[src/rtl/nbbpu_uart_tx.sv]
// Memory-mapped 8N1 UART transmitter for the NBBPU data bus.
// CPU stores to BASE_ADDR are queued in a byte FIFO and serialised LSB first on tx.
module nbbpu_uart_tx #(
  parameter logic [15:0] BASE_ADDR    = 16'hFF00,
  parameter int          CLKS_PER_BIT = 16,
  parameter int          FIFO_DEPTH   = 8
) (
  input  logic        clock,
  input  logic        reset,
  input  logic        write_enable,
  input  logic [15:0] address,
  input  logic [15:0] write_data,
  output logic [15:0] read_data,
  output logic        tx,
  output logic        busy,
  output logic [1:0]  fsm_state
);

  // Bus handshake: a store is accepted on the rising edge where write_enable is
  // high, address hits BASE_ADDR and the FIFO is not full; there is no stall,
  // rejected stores are dropped and firmware polls STATUS for space.

  typedef enum logic [1:0] {
    IDLE  = 2'd0,
    START = 2'd1,
    DATA  = 2'd2,
    STOP  = 2'd3
  } state_t;

  localparam int          AW          = (FIFO_DEPTH > 1) ? $clog2(FIFO_DEPTH) : 1;
  localparam logic [15:0] STATUS_ADDR = BASE_ADDR + 16'd1;
  localparam logic [4:0]  DEPTH_CNT   = 5'(FIFO_DEPTH);
  localparam logic [15:0] BAUD_LAST   = 16'(CLKS_PER_BIT - 1);

  logic [7:0]    mem [FIFO_DEPTH];
  logic [AW-1:0] wr_ptr;
  logic [AW-1:0] rd_ptr;
  logic [4:0]    count;
  logic          full;
  logic          empty;
  logic          push;
  logic          pop;

  state_t        state;
  logic [15:0]   baud;
  logic [2:0]    bit_idx;
  logic [7:0]    shift;
  logic          baud_done;
  logic          unused_hi;

  assign full      = (count == DEPTH_CNT);
  assign empty     = (count == 5'd0);
  assign push      = write_enable && (address == BASE_ADDR) && !full;
  assign pop       = (state == IDLE) && !empty;
  assign baud_done = (baud == BAUD_LAST);
  assign unused_hi = ^write_data[15:8];

  assign busy      = (state != IDLE);
  assign fsm_state = state;

  always_comb begin
    read_data = 16'h0000;
    if (address == STATUS_ADDR) begin
      read_data = {3'b000, count, 5'b00000, busy, empty, full};
    end
  end

  // Storage has no reset: pointers and count define which entries are valid.
  always_ff @(posedge clock) begin
    if (push) begin
      mem[wr_ptr] <= write_data[7:0];
    end
  end

  always_ff @(posedge clock or posedge reset) begin
    if (reset) begin
      wr_ptr <= '0;
      rd_ptr <= '0;
      count  <= 5'd0;
    end else begin
      if (push) begin
        wr_ptr <= wr_ptr + AW'(1);
      end
      if (pop) begin
        rd_ptr <= rd_ptr + AW'(1);
      end
      case ({push, pop})
        2'b10:   count <= count + 5'd1;
        2'b01:   count <= count - 5'd1;
        default: count <= count;
      endcase
    end
  end

  // tx is registered and always updated together with the state that drives it.
  always_ff @(posedge clock or posedge reset) begin
    if (reset) begin
      state   <= IDLE;
      baud    <= 16'd0;
      bit_idx <= 3'd0;
      shift   <= 8'h00;
      tx      <= 1'b1;
    end else begin
      case (state)
        IDLE: begin
          tx <= 1'b1;
          if (!empty) begin
            shift <= mem[rd_ptr];
            baud  <= 16'd0;
            tx    <= 1'b0;
            state <= START;
          end
        end
        START: begin
          if (baud_done) begin
            baud    <= 16'd0;
            bit_idx <= 3'd0;
            tx      <= shift[0];
            state   <= DATA;
          end else begin
            baud <= baud + 16'd1;
          end
        end
        DATA: begin
          if (baud_done) begin
            baud <= 16'd0;
            if (bit_idx == 3'd7) begin
              tx    <= 1'b1;
              state <= STOP;
            end else begin
              shift   <= {1'b0, shift[7:1]};
              tx      <= shift[1];
              bit_idx <= bit_idx + 3'd1;
            end
          end else begin
            baud <= baud + 16'd1;
          end
        end
        STOP: begin
          tx <= 1'b1;
          if (baud_done) begin
            baud  <= 16'd0;
            state <= IDLE;
          end else begin
            baud <= baud + 16'd1;
          end
        end
        default: begin
          tx    <= 1'b1;
          baud  <= 16'd0;
          state <= IDLE;
        end
      endcase
    end
  end

endmodule

[config.mk]
export PLATFORM = asap7
export DESIGN_NAME = nbbpu_uart_tx
export DESIGN_NICKNAME = d
export VERILOG_FILES = /design/src/rtl/nbbpu_uart_tx.sv
export SDC_FILE = /design/constraint.sdc
export NUM_CORES = 1
export LEC_CHECK = 0
export ABC_AREA = 1
export BUFFER_PORTS_ARGS = -buffer_cell BUFx2_ASAP7_75t_R
export CORE_MARGIN = 1
export CORE_UTILIZATION = 55
export CORNER = BC
export CTS_CLUSTER_DIAMETER = 20
export DETAILED_ROUTE_END_ITERATION = 10
export PLACE_DENSITY = 0.84
export SLEW_MARGIN = 20
export SYNTH_ARGS = -nofsm -noshare
export SYNTH_HDL_FRONTEND = slang
export SYNTH_SLANG_ARGS = --single-unit
[constraint.sdc]
# times in ps, capacitances in fF
create_clock -name clock -period 975 [get_ports clock]
set_clock_uncertainty 20 [all_clocks]
set_input_delay 195 -clock clock [delete_from_list [all_inputs] [get_ports clock]]
set_output_delay 195 -clock clock [all_outputs]
set_load 5 [all_outputs]
==> impl_summary.txt <==
----------------------------------------------------
[Detailed routing]
  Final routed wirelength across all metal layers ... 1643 um
  Detailed-routing iteration count for the pre-antenna-repair pass ... 3
  M3 routed wirelength ... 860 um
  Via count ... 6,380
  Wirelength per Cell ... 1.755 um
  Uppermost signal routing layer after detailed routing ... M5
  Remaining design rule violation count ... 0
  Length of routed wiring on M2 ... 604 um
  Initial DRC Count ... 90
  Length of routed M4 wiring ... 131 um
  Drt via density ... 6.816
  Number of nets with antenna violations after routing ... 0

[Layout]
  Area Growth Syn to Fin ... 7.422%
  Antenna Diode Count ... 0
  Share of post-route cells with drive strength above 1 ... 14.52%
  Net total in the final layout ... 872
  Number of fill cells ... 897
  Commonest non-fill, non-tap cells in the layout ... 121 x NOR2x1_ASAP7_75t_R, 121 x OAI21x1_ASAP7_75t_R, 116 x INVx1_ASAP7_75t_R

[Worst setup path]
  Worst Setup End Kind ... output port
  Peak fanout along the critical path ... 9
  Crit-path cells ... BUFx2 > NOR2x1 > AND2x2 > INVx3 > NOR2x2 > AND4x1 > AND2x2 > BUFx2
  Cell depth of the worst flop-to-flop path ... 11
  Category of cells accounting for the largest share of critical-path delay ... simple AND/OR/NAND/NOR gates
  Delay of the slowest cell on the worst path ... 27 ps
  CP bufs+invs ... 3
  Library cell contributing the largest single delay on the critical path ... AND4x1_ASAP7_75t_R
  Total number of cells along the worst setup path ... 8
  Endpoint required time on the critical path ... 760 ps
  Endpoint arrival time on the critical path ... 323 ps
  CP Class ... input port to output port
  Startpoint kind of the worst setup timing path ... input port

[CTS]
  Register clock-pin slew on the reported worst setup and hold paths ... 25 ps
  Root Buffer Master ... BUFx4_ASAP7_75t_R
  Resized Gates After CTS ... 0
  Max Root-Sink Buffers ... 2
  Cts bufs inserted ... 9
  # Post-CTS Setup Buffers ... 0
  TritonCTS clock tree ... built
  Sink Count ... 105
  Number of levels the H-tree was split into ... 3
  Hold_buf cts ... 0
  Clock latency reported for the late side of the worst-skew pair ... 54 ps

[Synth]
  Sequential area share after synthesis ... 35.18%
  Synth Cell Area ... 97.23 sq um
  Syn. warnings ... 1
  Number of storage elements in the synthesis netlist ... 105
  Mean cell area of the mapped netlist ... 0.1255 sq um
  Netlist cell types ... 37
  Number of instances in the synthesized netlist ... 775

[Pwr]
  Sum of internal, switching and leakage power ... 537.9 uW
  Clock Power Share ... 20.4%
  Sequential share of power ... 38.7%
  Pwr Density ... 5150 nW/um^2
  Internal power consumption ... 295.6 uW
  Combinational group share of total power ... 41.0%
  Leakage Power ... 0.05827 uW
  Net switching fraction of the power ... 45.05%
  Switching power ... 242.3 uW
  Highest ir drop seen on vdd ... 1552 uV

[Placement]
  Final weighted congestion in routability-driven placement ... 0.5653
  Detailed-placement wirelength estimate ... 1181 um
  Quantity of I/O buffers inserted on ports ... 38

[Global route]
  Pin count of the biggest net entering global routing ... 42
  Total grt overflow ... 0
  First-pass GRT wire length ... 2700 um
  Total global-route track usage ... 8.956%
  Number of global-route vias before repair ... 5,836

[Floorplanning]
  Height of the die ... 15.30 um
  Floorplan die area ... 234.0 sq um
  Die width ... 15.30 um
  Effective utilization at floorplan ... 56.71%
  Number of standard-cell rows in the floorplan ... 48
  Area of the core ... 171.5 sq um
  I/O pin count ... 55

[Timing]
  Total count of max-transition violations in the final report ... 0
  Final hold violation count ... 0
  Worst slew slack as a fraction of its limit ... 41.22%
  Peak clock frequency supported by timing ... 1.860 GHz
  Share of the clock period used by the worst path after layout ... 55.15%
  Final worst path period need ... 537.8 ps
  Transition time at the pin with the least slew margin ... 188.1 ps
  Number of failing setup endpoints in the final timing report ... 0
  Unrepaired setup endpoints after global routing ... no
  Fin Setup TNS ... 0 ps

[Hold path]
  Type of the worst min-delay path ... flip-flop to flip-flop
  Number of cells on the worst hold path ... 1

[Flow run]
  Number of maximum-capacitance constraint violations ... 0

[Run status]
  Outcome ... completed

----------------------------------------------------
cell usage after synthesis (all sizes together):
library cell  number  area [sq um]
AND2               6        0.5249
AND3               4        0.3499
AND4              10         1.021
AO21              44         3.849
AO221              1        0.1458
AO32               4        0.4666
AOI21             25         2.916
BUF               39         3.514
DFFASRHQN         41         15.54
DFFHQN            64         18.66
FA                 2        0.4082
INV              123         5.540
NAND2             99         9.594
NAND3             15         2.799
NOR2             132         12.19
NOR3               5         1.064
OA21               9        0.9185
OA211              1        0.1166
OAI21            121         14.11
OAI22              1        0.1458
OR2                1       0.08748
OR4               17         1.735
TIEHI              1       0.04374
TIELO              1       0.04374
XNOR2              1        0.1604
XOR2               8         1.283
per-stage QoR:
stage	setup slack, ps	utilization, %	instances	hold WS (ps)	area, sq um
floorplan	451.8	-	822	16.85	99.29
global placement	439.9	59.26	920	18.30	101.6
detailed placement	438.2	59.26	920	18.38	101.6
CTS	438.1	60.92	936	18.76	104.5
global route	433.5	60.92	936	20.32	104.5
finish	437.2	60.92	936	18.56	104.5
registers in the layout (all words and copies together), names as in the netlist:
name       count
rd_ptr         3
mem           64
shift          8
wr_ptr         3
bit_idx        3
fsm_state      2
tx             1
baud          16
count          5
power by group through the flow:
stage	clock [uW]	sequential (uW)	combinational [uW]
after CTS	109	208	220
after global placement	0	213	218
after global routing	114	210	231
after floorplan	0	195	221
final	110	208	220
after detailed placement	0	214	220
logic make-up (layout without fill, tap and decap cells):
logic type | after synthesis | after routing | share of synthesized area [%]
other cells | 2 | 49 | 0.08997
flops | 105 | 105 | 35.18
simple gates | 289 | 289 | 30.20
fa+ha+maj | 2 | 2 | 0.4199
buf+inv | 162 | 180 | 9.312
xor+xnor | 9 | 9 | 1.484
compound gates | 206 | 206 | 23.32
path summary, 6_finish.rpt:
path                                           from                    to  slack, ps
max                                      address[6]          read_data[0]        437
max in group asynchronous                     reset        tx$_DFFE_PP1P_        740
max reg2reg                fsm_state[0]$_DFFE_PP0P_  count[3]$_DFFE_PP0P_        545
min                                  tx$_DFFE_PP1P_        tx$_DFFE_PP1P_         19
min reg2reg                          tx$_DFFE_PP1P_        tx$_DFFE_PP1P_         19
min in group asynchronous                     reset   baud[9]$_DFFE_PP0P_        148
per-layer routing:
layer,up-vias,GRT usage [%]
M7,-,0
M5,0,2.313
M6,0,0
M1,2522,-
M2,3481,19.97
M4,53,1.898
M3,324,19.20
layout make-up:
class                   count  area, sq um  share of cell area (%)
flip-flops and latches    105        34.20                   32.75
repair buffers             41        3.033                   2.903
inverters                 123        5.540                   5.304
multi-input cells         506        53.89                   51.59
tie cells                  49        2.143                   2.052
well taps                  96        2.799                   2.680
clock inverters             5        1.458                   1.396
clock buffers              11        1.385                   1.326
Power figures use the tool's default switching activity.
